$ cat config.mk
export PLATFORM = asap7
export DESIGN_NAME = reg_bank_wid
export DESIGN_NICKNAME = d
export VERILOG_FILES = /design/src/rtl/reg_bank_wid.sv
export SDC_FILE = /design/constraint.sdc
export NUM_CORES = 1
export LEC_CHECK = 0
export ABC_AREA = 1
export ABC_CLOCK_PERIOD_IN_PS = 750
export BUFFER_PORTS_ARGS = -buffer_cell BUFx2_ASAP7_75t_R
export CAP_MARGIN = 20
export CORE_UTILIZATION = 60
export CORNER = TC
export CTS_BUF_LIST = BUFx4_ASAP7_75t_R BUFx8_ASAP7_75t_R BUFx16f_ASAP7_75t_R
export CTS_CLUSTER_SIZE = 30
export DETAILED_ROUTE_END_ITERATION = 7
export PLACE_DENSITY_LB_ADDON = 0.15
export SYNTH_ARGS = -nofsm -noshare
export SYNTH_HDL_FRONTEND = slang
export SYNTH_SLANG_ARGS = --single-unit
$ cat constraint.sdc
# times in ps, capacitances in fF
create_clock -name Clk -period 750 [get_ports Clk]
set_input_delay 150 -clock Clk [delete_from_list [all_inputs] [get_ports Clk]]
set_output_delay 150 -clock Clk [all_outputs]
set_load 1 [all_outputs]
$ cat src/rtl/reg_bank_wid.sv
// reg_bank_wid: bank of DEPTH registers with bus write, step inc/dec, wrap or saturate, sticky overflow
// Ports:
//   Clk, Rst        rising-edge clock, synchronous active-high reset
//   WEN/WSel/BusOut write port: loads BusOut into reg[WSel], clears ovf[WSel]
//   INC/DEC/ISel    step port: reg[ISel] +/- STEP (both high = no-op)
//   RSel/dout       combinational read port, out-of-range select reads 0
//   ClrOvf          clears all sticky overflow flags
//   ovf             per-register sticky overflow flags
module reg_bank_wid #(
    parameter int WIDTH    = 8,
    parameter int DEPTH    = 4,
    parameter int STEP     = 1,
    parameter int SATURATE = 0,
    parameter int SELW     = $clog2(DEPTH)
) (
    input  logic             Clk,
    input  logic             Rst,
    input  logic             WEN,
    input  logic [SELW-1:0]  WSel,
    input  logic [WIDTH-1:0] BusOut,
    input  logic             INC,
    input  logic             DEC,
    input  logic [SELW-1:0]  ISel,
    input  logic [SELW-1:0]  RSel,
    input  logic             ClrOvf,
    output logic [WIDTH-1:0] dout,
    output logic [DEPTH-1:0] ovf
);
    localparam logic [WIDTH:0] STEP_X = (WIDTH+1)'(STEP);
    localparam logic [SELW:0]  DEPTH_X = (SELW+1)'(DEPTH);

    logic [WIDTH-1:0] regs [DEPTH];
    logic             wr_ok, step_ok, step_ovf;
    logic [WIDTH:0]   step_raw;
    logic [WIDTH-1:0] step_val;

    assign wr_ok = WEN && ({1'b0, WSel} < DEPTH_X);
    // A write to the same register wins over the step; INC and DEC together cancel.
    assign step_ok = (INC ^ DEC) && ({1'b0, ISel} < DEPTH_X) && !(wr_ok && WSel == ISel);
    // Bit WIDTH of the extended result is the carry (INC) or borrow (DEC).
    assign step_raw = INC ? {1'b0, regs[ISel]} + STEP_X : {1'b0, regs[ISel]} - STEP_X;
    assign step_ovf = step_raw[WIDTH];
    assign step_val = (step_ovf && SATURATE != 0) ? (INC ? '1 : '0) : step_raw[WIDTH-1:0];
    assign dout = ({1'b0, RSel} < DEPTH_X) ? regs[RSel] : '0;

    always_ff @(posedge Clk) begin
        if (Rst) begin
            for (int i = 0; i < DEPTH; i++) regs[i] <= '0;
            ovf <= '0;
        end else begin
            if (ClrOvf) ovf <= '0;
            if (step_ok) begin
                regs[ISel] <= step_val;
                if (step_ovf) ovf[ISel] <= 1'b1;
            end
            if (wr_ok) begin
                regs[WSel] <= BusOut;
                ovf[WSel]  <= 1'b0;
            end
        end
    end
endmodule

# --- Yosys cells after proc, flatten, opt, wreduce, memory -nomap -nowiden ---
# Memories as Yosys holds them, arrays and structs flattened.
# Cells that the tools add are included.
op_classes:
  add_sub_neg: 2
  order_cmp: 4
  eq_ne: 1
  n_mux: 25
  n_bitwise: 4
  n_reduce_logical: 7
ops:
  columns: ["op", "n"]
  rows:
  - ["$mux 4", 6]
  - ["$mux 8", 2]
  - ["$reduce_or 8->1", 2]
  - ["$mux 1", 12]
  - ["$add 8x1->9 const B", 1]
  - ["$mux 9", 1]
  - ["$sub 8x1->9 const B", 1]
  - ["$lt 2x3->1 const B", 2]
  - ["$and 4x4->4", 1]
  - ["$demux 1 s2", 2]
  - ["$ge 2x1->1 const B", 2]
  - ["$logic_and 1x1->1", 4]
  - ["$mux 2", 2]
  - ["$not 4->4", 1]
  - ["$or 4x4->4", 1]
  - ["$eq 2x2->1", 1]
  - ["$logic_not 1->1", 1]
  - ["$xor 1x1->1", 1]
totals:
  register_bits: 4
  ram_bits: 32
  input_bits: 20
  output_inout_bits: 12
  word_cells: 45
  n_memories: 1
mem_list:
  columns: ["name", "depth", "width", "rd", "rd_ports_with_merged_regs", "write_ports", "line_no", "rtl"]
  rows:
  - ["regs", 4, 8, 2, 0, 4, "32", "logic [WIDTH-1:0] regs [DEPTH];"]

# --- Depth between registers and ports, before layout ---
# Gate-level depths: netlist of the first run.
logic_depth:
  ltp_word: 10
  mapped_depth: 17
  depth_no_buf: 14

# --- Worst setup path after synthesis of the first run ---
# OpenSTA, ideal clock, no wires.
synth_timing:
  path_type: "in2reg"
  start: "in ISel[0]"
  end: "mem regs[1][5]"
  setup_time_ps: 21.1
  arrival_ps: 526.7
  t_required_ps: 728.9
  setup_slack_ps: 202.2
  path_stages: 15
  path_buffers: 3
  cell_sequence: "BUFx12f BUFx3 NOR2x1 AO22x1 AO221x1 BUFx2 FAx1 INVx1 FAx1 AOI21x1 NAND2x1 NAND3x1 AOI21x1 NAND2x1 AOI21x1"
synth_lines:
  columns: ["element", "line_no", "rtl"]
  rows:
  - ["start, declared", "23", "input logic [SELW-1:0] ISel,"]
  - ["end, declared", "32", null]

==> results of run 1 <==
[Yosys cell counts, drive strengths merged (10+ instances only)]
cell and number:
AND2 10, AND3 10, AO21 48, AO221 10, AOI21 34, BUF 15, DFFHQN 36, INV 73
NAND2 56, NAND3 14, NOR2 58, OA21 20, OAI21 27
[state kept, by name (all words and copies together), names as in the netlist]
| signal | flops |
|---|---|
| ovf | 4 |
| regs | 32 |
[per-stage QoR]
| step | std cells | instance area (µm²) |
|---|---|---|
| floorplan | 434 | 48.4 |
| finish | 523 | 51.2 |
| detailed placement | 515 | 50.5 |
| CTS | 523 | 51.2 |
| global route | 523 | 51.2 |
| global placement | 515 | 50.5 |
[logic make-up after synthesis]
group	count (synthesis)
flops	36
xor+xnor	6
buf+inv	88
simple gates	153
fa+ha+maj	2
compound gates	149
[worst max path at each step]
stage               startpoint                    to  slack (ps)
floorplan              ISel[0]  regs[1][5]$_DFFE_PP_         202
detailed placement     ISel[0]  regs[3][5]$_DFFE_PP_         125
global placement       ISel[0]  regs[3][5]$_DFFE_PP_         135
finish                 ISel[0]  regs[2][7]$_DFFE_PP_         182
CTS                    ISel[0]  regs[3][7]$_DFFE_PP_         186
global route           ISel[1]  regs[3][7]$_DFFE_PP_         162
[tightest hold or removal path: stages, from the launching register on]
cell and delay, ps:
DFFHQNx1 53, OR3x1 19, OAI21x1 8
[layer usage]
metal	routed length (µm)	share of wire, %
M7	0	0
M3	469	46
M4	112	11
M5	23	2.3
M2	404	40
M6	0	0
[power by group through the flow]
stage | combinational, W | sequential (W) | clock [W]
CTS | 0.0000693 | 0.0000692 | 0.0000342
global placement | 0.0000687 | 0.0000714 | 0
floorplan | 0.0000617 | 0.0000705 | 0
global route | 0.0000726 | 0.0000697 | 0.0000356
finish | 0.0000694 | 0.0000694 | 0.0000339
detailed placement | 0.0000691 | 0.0000715 | 0
[layout make-up]
class | instances | share of cell area (%)
clock buffer | 5 | 0.997
clock inverter | 3 | 0.427
timing repair buffer | 32 | 4.58
inverter | 73 | 6.61
tap | 64 | 3.64
multi-input combinational | 310 | 63.2
sequential | 36 | 20.5
==> impl_metrics.csv, run 1 <==
group,metric,value,unit
placement,gp_congestion,0.602,
timing,tns,0,ps
cells_and_area,drive_gt1_share,20.3,%
floorplan,die_area,121,µm²
clock_tree,cts_max_level,2,
yosys,synth_fa_ha_area_share,0.843,%
power_and_ir_drop,cellInternalPower,0.000104,W
clock_tree,insertion_delay,56,ps
timing,finalCriticalPeriod,568,ps
grt,track_usage,10.3,%
timing,period_share,75.8,%
cells_and_area,layout.nets,480,
detailed_routing,route.detailed.drc,0,
cells_and_area,insertedDiodeCount,0,
yosys,syn_nets,456,
critical_path,worstReg2RegStart,"regs[1][0]$_DFFE_PP_",
clock_tree,post-cts-setup-buffer-count,0,
yosys,yosys.area_share.xor_xnor,2.02,%
critical_path,cp-start-kind,"primary input",
floorplan,die_h,11.0,µm
grt,grt_pass1_wl,1610,µm
grt,grt_max_degree,18,
yosys,yosys.area.top_type,"DFFHQNx1",
power_and_ir_drop,p_sw_share,39.6,%
critical_path,crit_type,"in -> reg",
yosys,synth_ff_type,"DFFHQNx1",
critical_path,path_buf_inv,3,
placement,dp_slack,125,ps
grt,grt.m4_usage,2.02,%
worst_hold_path,hp-class,"reg -> reg",
timing,rsz0062_at_grt,"no",
cells_and_area,final_common_cell,"INVx1",
yosys,synth_comb_area_leader,"compound AO/OA/AOI/OAI gates",
job,cap_violations,0,
power_and_ir_drop,power_frac_comb,40.2,%
power_and_ir_drop,total_power,0.000173,W
detailed_routing,drt-wirelength-per-cell,1.93,µm
cells_and_area,layout_common_cells,"INVx1, NAND2x1, NOR2x1",
clock_tree,cts_buffers,5,
timing,setup_viol,0,
worst_hold_path,worstHoldEndpoint,"ovf[0]$_SDFF_PP0_",
grt,m3_usage,19.9,%
clock_tree,cts-root-buf,"BUFx4",
floorplan,pin_count,32,
clock_tree,clock-sinks,36,
critical_path,cp_max_fo,17,
timing,skew,3.43,ps
floorplan,core,77.0,µm²
grt,use_m2,25.6,%
grt,grt-busiest-layer,"M2",
detailed_routing,viasPerCell,7.08,
placement,dp_hpwl,835,µm
yosys,syn_area_per_cell,0.112,µm²
timing,drv_slew,0,
cells_and_area,multi_input_area,32.4,µm²
critical_path,cp.depth,15,
cells_and_area,seqCellArea,10.5,µm²
floorplan,die_w,11.0,µm
critical_path,max_stage_delay,53,ps
worst_hold_path,hold_depth,2,
critical_path,critPathSlowestCell,"FAx1",
yosys,yosysSeqAreaShare,21.7,%
critical_path,reg2reg_depth,13,
clock_tree,holdBufCountCts,0,
yosys,synth.distinct_cells,31,
timing,setup_slack,182,ps
detailed_routing,antenna_left,0,
power_and_ir_drop,seqPwrFrac,40.2,%
worst_hold_path,min-delay-start,"ovf[0]$_SDFF_PP0_",
yosys,synth.area.top_cells,"DFFHQNx1, NAND2x1, NOR2x1, AO21x1, AOI21x1",
grt,grt_pass1_vias,3292,
floorplan,start_util,62.9,%
timing,slew_headroom,63.4,%
critical_path,crit_top_cell,"AOI21x1",
clock_tree,clock_path_buffers,2,
timing,worst_pin_slew,117,ps
critical_path,r2r-end,"regs[2][7]$_DFFE_PP_",
power_and_ir_drop,p_switching,0.0000683,W
clock_tree,ctsResizeCount,0,
yosys,synthArstFlopShare,0,%
grt,overflow,0,
yosys,synth_compound_area_share,33.3,%
yosys,synth_top_area_share,21.7,%
timing,hold_viol_final,0,
critical_path,rrSetupSlack,329,ps
detailed_routing,drt-total-wl,1010,µm
cells_and_area,postLayoutCoreUtil,66.5,%
power_and_ir_drop,power_density,3370,nW/µm²
cells_and_area,fillCellCount,452,
critical_path,path_cells,"BUFx2 -> BUFx3 -> AND2x2 -> AO22x1 -> AO221x1 -> FAx1 -> INVx1 -> FAx1 -> AOI21x1 -> NAND2x1 -> AOI21x1 -> NAND2x1 -> AOI21x1 -> NAND2x1 -> AOI21x1",
clock_tree,cts_tree,"done",
timing,finalHoldWorstSlack,64.9,ps
yosys,synth-seq-cells,36,
power_and_ir_drop,power_leakage,38.7,nW
floorplan,rows,32,
yosys,synth_warnings,1,
critical_path,worstPathRequired,801,ps
power_and_ir_drop,irDropWorstVdd,0.000795,V
critical_path,crit_family,"compound AO/OA/AOI/OAI gates",
yosys,synth_cells,434,
detailed_routing,first_pass_iters,4,
detailed_routing,drt_iter0_markers,78,
clock_tree,clkSlewWorstSetupHoldPaths,23,ps
critical_path,endpoint_kind,"flip-flop",
yosys,synth-simple-area-share,30.7,%
placement,portBuffers,31,
power_and_ir_drop,p_clk_share,19.6,%
timing,clock.fmax,1760,MHz
cells_and_area,area_delta_synth_final,5.69,%
status,status,"finished, final reports clean",
critical_path,arrival,620,ps
yosys,synth_area,48.4,µm²
detailed_routing,vias,3704,
No activity file was read; power rests on OpenSTA's default activity.
==> run 2: changes to the inputs <==
ABC_CLOCK_PERIOD_IN_PS = 570   (was 750)
clock period = 570 ps   (was 750 ps; I/O delays follow)
==> impl_metrics.csv, run 2 (same netlist as run 1, synthesis figures left out) <==
group,metric,value,unit
critical_path,path_buf_inv,3,
clock_tree,holdBufCountCts,0,
job,cap_violations,0,
timing,clock.fmax,2200,MHz
detailed_routing,drt-total-wl,1060,µm
critical_path,cp-start-kind,"primary input",
detailed_routing,vias,3770,
grt,grt_max_degree,24,
detailed_routing,drt_iter0_markers,78,
critical_path,critPathSlowestCell,"FAx1",
clock_tree,post-cts-setup-buffer-count,0,
cells_and_area,layout_common_cells,"INVx1, NAND2x1, NOR2x1",
cells_and_area,drive_gt1_share,20.8,%
timing,tns,0,ps
clock_tree,cts_tree,"done",
cells_and_area,top_regs,"regs (32), ovf (4)",
power_and_ir_drop,irDropWorstVdd,0.00155,V
cells_and_area,largest_reg_flops,32,
floorplan,pin_count,32,
timing,setup_viol,0,
placement,portBuffers,31,
clock_tree,clock-sinks,36,
floorplan,core,77.0,µm²
power_and_ir_drop,p_clk_share,22.1,%
timing,slew_headroom,59.7,%
critical_path,crit_type,"in -> reg",
clock_tree,ctsResizeCount,0,
timing,finalHoldWorstSlack,64.7,ps
grt,track_usage,10.9,%
clock_tree,clock_path_buffers,2,
cells_and_area,final_common_cell,"INVx1",
clock_tree,clkSlewWorstSetupHoldPaths,21,ps
detailed_routing,drt-wirelength-per-cell,2.02,µm
timing,finalCriticalPeriod,455,ps
power_and_ir_drop,cellInternalPower,0.000148,W
critical_path,worstPathRequired,620,ps
critical_path,max_stage_delay,42,ps
detailed_routing,first_pass_iters,4,
critical_path,path_cells,"BUFx2 -> INVx6 -> NOR2x1 -> AO22x1 -> AO221x1 -> FAx1 -> INVx1 -> FAx1 -> AOI21x1 -> NAND2x1 -> AOI21x1 -> NAND2x1 -> AOI21x1 -> NAND2x1 -> AOI21x1",
timing,skew,2.53,ps
timing,rsz0062_at_grt,"no",
placement,dp_slack,58.8,ps
floorplan,die_area,121,µm²
clock_tree,cts_max_level,2,
power_and_ir_drop,p_sw_share,37.2,%
floorplan,die_w,11.0,µm
power_and_ir_drop,power_leakage,39.4,nW
grt,grt_pass1_vias,3446,
floorplan,rows,32,
placement,gp_congestion,0.584,
placement,dp_hpwl,851,µm
detailed_routing,route.detailed.drc,0,
grt,overflow,0,
cells_and_area,insertedDiodeCount,0,
worst_hold_path,hp-class,"reg -> reg",
power_and_ir_drop,power_density,4560,nW/µm²
detailed_routing,antenna_left,0,
power_and_ir_drop,seqPwrFrac,38.8,%
critical_path,endpoint_kind,"flip-flop",
critical_path,arrival,505,ps
critical_path,cp_max_fo,13,
timing,drv_slew,0,
timing,hold_viol_final,0,
clock_tree,insertion_delay,55,ps
power_and_ir_drop,p_switching,0.0000877,W
critical_path,crit_family,"compound AO/OA/AOI/OAI gates",
timing,setup_slack,115,ps
timing,period_share,79.8,%
cells_and_area,top_register,"regs",
cells_and_area,layout.nets,483,
power_and_ir_drop,power_frac_comb,39.1,%
floorplan,die_h,11.0,µm
cells_and_area,area_delta_synth_final,6.56,%
cells_and_area,postLayoutCoreUtil,67.1,%
clock_tree,cts_buffers,5,
clock_tree,cts-root-buf,"BUFx4",
detailed_routing,viasPerCell,7.17,
grt,grt_pass1_wl,1700,µm
critical_path,crit_top_cell,"AOI21x1",
floorplan,start_util,62.9,%
status,status,"finished, final reports clean",
cells_and_area,fillCellCount,452,
timing,worst_pin_slew,129,ps
power_and_ir_drop,total_power,0.000235,W
[run 2: cell count changes in the layout (fill, tap and decap cells not counted), sizes merged]
cell	previous run	this run
INV	76	73
BUF	37	43
[run 2: worst paths after layout]
| kind | from | end | slack [ps] | cells past startpoint |
|---|---|---|---|---|
| worst max register to register | regs[0][0]$_DFFE_PP_ | regs[0][7]$_DFFE_PP_ | 183 | 13 |
| worst max-delay path | ISel[0] | regs[0][7]$_DFFE_PP_ | 115 | 15 |
| worst min-delay path | ovf[1]$_SDFF_PP0_ | ovf[1]$_SDFF_PP0_ | 65 | 2 |
| worst min register to register | ovf[1]$_SDFF_PP0_ | ovf[1]$_SDFF_PP0_ | 65 | 2 |
[run 2: area by class of cell]
class	instances	area [µm²]	share of cell area, %
multi-input combinational	310	32.4	62.7
sequential	36	10.5	20.3
clock buffer	8	0.889	1.72
timing repair buffer	35	2.61	5.06
tap	64	1.87	3.61
inverter	73	3.38	6.55
[run 2: power groups by stage]
stage                      logic, W  registers [W]  clock network (W)
after detailed placement  0.0000916      0.0000942                  0
after CTS                 0.0000919      0.0000913          0.0000523
after global placement    0.0000909      0.0000941                  0
after global routing      0.0000963      0.0000918          0.0000542
after floorplan           0.0000812      0.0000928                  0
final                     0.0000921      0.0000914          0.0000519
[run 2: worst min-delay path: stages (launching register included)]
cell and delay, ps:
DFFHQNx1 53, OR3x1 19, OAI21x1 8
[run 2: per-stage QoR]
step	std cells	instance area [µm²]
2_1_floorplan	434	48.4
3_3_place_gp	518	50.7
3_5_place_dp	518	50.7
4_1_cts	526	51.6
5_1_grt	526	51.6
6_report	526	51.6
[run 2: metal layers]
layer  part of all wire, %  vias up  routed length, µm  track usage (%)
M1                       -     1473                  -                -
M2                      38     2001                408             25.9
M3                      48      267                510             22.2
M4                      11       29                116             1.92
M5                     2.3        0                 24             2.47
M6                       0        0                  0                0
M7                       0        -                  0                0
==> run 3: changes to the inputs <==
ABC_AREA = 0   (was 1)
ABC_CLOCK_PERIOD_IN_PS = 440   (was 570)
clock period = 440 ps   (was 570 ps; I/O delays follow)
==> impl_metrics.csv, run 3 <==
group,metric,value,unit
critical_path,max_stage_delay,41,ps
timing,slew_headroom,55.4,%
critical_path,endpoint_kind,"flip-flop",
critical_path,arrival,465,ps
critical_path,reg2reg_depth,12,
power_and_ir_drop,power_leakage,37.5,nW
yosys,synth_ff_type,"DFFHQNx1",
placement,dpl_cell_area,43.3,µm²
grt,m3_usage,26.4,%
floorplan,core,63.0,µm²
critical_path,r2r-end,"regs[2][7]$_DFFE_PP_",
yosys,synth-seq-cells,36,
cells_and_area,layout_common_cells,"INVx1, AO21x1, DFFHQNx1",
grt,grt_pass1_wl,1530,µm
detailed_routing,vias,3340,
detailed_routing,route.detailed.drc,0,
cells_and_area,area_delta_synth_final,11.5,%
yosys,synth.area.top_cells,"DFFHQNx1, AO21x1, NAND2x1, OA211x2, AND3x1",
floorplan,pin_count,32,
worst_hold_path,hp-class,"in -> reg",
clock_tree,cts_max_level,2,
detailed_routing,drt-wirelength-per-cell,2.25,µm
timing,clock.fmax,2370,MHz
timing,period_share,95.7,%
cells_and_area,final_common_cell,"INVx1",
status,status,"finished, final reports clean",
cells_and_area,finish.instance_area,44.1,µm²
critical_path,rrSetupSlack,21,ps
timing,setup_viol,0,
detailed_routing,drt_iter0_markers,83,
clock_tree,clkSlewWorstSetupHoldPaths,24,ps
clock_tree,cts-root-buf,"BUFx4",
cells_and_area,fillCellCount,364,
critical_path,cp_max_fo,11,
placement,portBuffers,31,
floorplan,die_area,102,µm²
detailed_routing,viasPerCell,7.63,
clock_tree,ctsResizeCount,0,
clock_tree,clock_path_buffers,2,
yosys,synth_cells,343,
grt,track_usage,12.2,%
critical_path,critPathSlowestCell,"OR4x1",
critical_path,cp-start-kind,"primary input",
worst_hold_path,min-delay-start,"BusOut[3]",
timing,drv_slew,0,
critical_path,path_cells,"BUFx2 -> NAND2x1 -> OA211x2 -> NOR2x1 -> INVx1 -> FAx1 -> INVx1 -> FAx1 -> INVx1 -> OR3x1 -> OR4x1 -> NAND2x1 -> AND3x1 -> OA31x2",
timing,rsz0062_at_grt,"no",
cells_and_area,largest_reg_flops,32,
floorplan,start_util,62.8,%
grt,grt-busiest-layer,"M3",
job,cap_violations,0,
yosys,syn_nets,365,
yosys,synthMostInstantiatedCell,"INVx1",
yosys,yosysSeqAreaShare,26.5,%
yosys,yosys.area.top_type,"DFFHQNx1",
critical_path,worstReg2RegStart,"regs[1][1]$_DFFE_PP_",
placement,dp.cells,430,
power_and_ir_drop,total_power,0.000271,W
yosys,synthArstFlopShare,0,%
clock_tree,cts_tree,"done",
cells_and_area,fin_cells,438,
yosys,synth_warnings,1,
critical_path,crit_type,"in -> reg",
floorplan,rows,29,
yosys,syn_area_per_cell,0.115,µm²
detailed_routing,drt-total-wl,986,µm
cells_and_area,drive_gt1_share,34.7,%
timing,skew,3.32,ps
worst_hold_path,hold_depth,2,
cells_and_area,top_regs,"regs (32), ovf (4)",
yosys,synth_area,39.6,µm²
floorplan,die_h,10.1,µm
placement,gp_congestion,0.603,
power_and_ir_drop,irDropWorstVdd,0.00184,V
detailed_routing,antenna_left,0,
cells_and_area,layout.nets,401,
critical_path,crit_family,"simple AND/OR/NAND/NOR gates",
grt,grt_max_degree,33,
yosys,synth.distinct_cells,36,
clock_tree,clock-sinks,36,
clock_tree,holdBufCountCts,0,
grt,grt.m4_usage,4.62,%
grt,use_m2,24.6,%
cells_and_area,top_register,"regs",
yosys,synth_top_area_share,26.5,%
power_and_ir_drop,power_density,6140,nW/µm²
floorplan,die_w,10.1,µm
clock_tree,insertion_delay,56,ps
detailed_routing,first_pass_iters,4,
grt,grt_pass1_vias,3135,
critical_path,path_buf_inv,4,
grt,overflow,0,
timing,worst_pin_slew,143,ps
critical_path,worstPathRequired,484,ps
yosys,synthTopCellsByCount,"INVx1, AO21x1, DFFHQNx1",
worst_hold_path,worstHoldEndpoint,"regs[1][3]$_DFFE_PP_",
critical_path,crit_top_cell,"INVx1",
timing,finalCriticalPeriod,421,ps
placement,dp_hpwl,721,µm
cells_and_area,insertedDiodeCount,0,
clock_tree,cts_buffers,5,
clock_tree,post-cts-setup-buffer-count,0,
timing,hold_viol_final,0,
## run 3: changes by cell type after synthesis, sizes merged, moves of 15 or more
cell,before,now
NOR2,58,22
INV,73,41
AOI21,34,3
OAI21,27,3
OA211,0,23
NAND2,56,34
AND3,10,25
## run 3: report_power, final
| part | leakage (nW) | internal (W) | switching [W] | total, W |
|---|---|---|---|---|
| clock | 0.938 | 0.0000293 | 0.0000344 | 0.0000637 |
| combinational | 28.6 | 0.0000452 | 0.0000486 | 0.0000938 |
| sequential | 8.04 | 0.000107 | 0.00000590 | 0.000113 |
## run 3: worst reg2reg max path, stage delays in order (launching register included)
cell and delay [ps]:
DFFHQNx1 71, NAND2x1 14, OA211x2 36, AO21x1 26, FAx1 28, INVx1 25
FAx1 33, INVx1 18, OR3x1 34, OR4x1 42, NAND2x1 25, AND3x1 32
OA31x2 26
## run 3: how the worst max path moves through the flow
stage | startpoint | endpoint | slack, ps | depth (start not counted)
6_report | ISel[0] | regs[2][7]$_DFFE_PP_ | 19 | 14
5_1_grt | ISel[0] | regs[2][7]$_DFFE_PP_ | 8 | 14
3_5_place_dp | ISel[0] | regs[2][7]$_DFFE_PP_ | -41 | 14
3_3_place_gp | ISel[0] | regs[2][7]$_DFFE_PP_ | -33 | 14
2_1_floorplan | ISel[0] | regs[2][7]$_DFFE_PP_ | -61 | 15
4_1_cts | ISel[0] | regs[2][7]$_DFFE_PP_ | 22 | 14
## run 3: kinds of logic after synthesis
group	count (synthesis)	synth area share, %
fa+ha+maj	2	1.03
xor+xnor	8	3.35
compound gates	110	31.5
flops	36	26.5
simple gates	125	28.2
buf+inv	62	9.43
## run 3: through the flow
stage	utilization [%]	hold WS [ps]	worst slack, ps	TNS (ps)
2_1_floorplan	-	64.3	-60.9	-368
3_3_place_gp	68.8	65.7	-33.3	-146
3_5_place_dp	68.8	65.9	-40.5	-200
4_1_cts	70.0	57.5	22.3	0
5_1_grt	70.0	56.7	7.79	0
6_report	70.0	58.2	18.8	0
## run 3: cell type report
cell class	instances	area (µm²)	area share (%)
Clock buffer	6	0.685	1.55
Inverter	41	1.81	4.10
Timing Repair Buffer	50	3.92	8.89
Sequential cell	36	10.5	23.8
Multi-Input combinational cell	245	25.4	57.6
Clock inverter	2	0.117	0.264
Tap cell	58	1.69	3.83
## run 3: routing by layer
| layer | up-vias | wire [µm] |
|---|---|---|
| M1 | 1273 | - |
| M2 | 1723 | 298 |
| M3 | 307 | 494 |
| M4 | 37 | 157 |
| M5 | 0 | 36 |
| M6 | 0 | 0 |
| M7 | - | 0 |
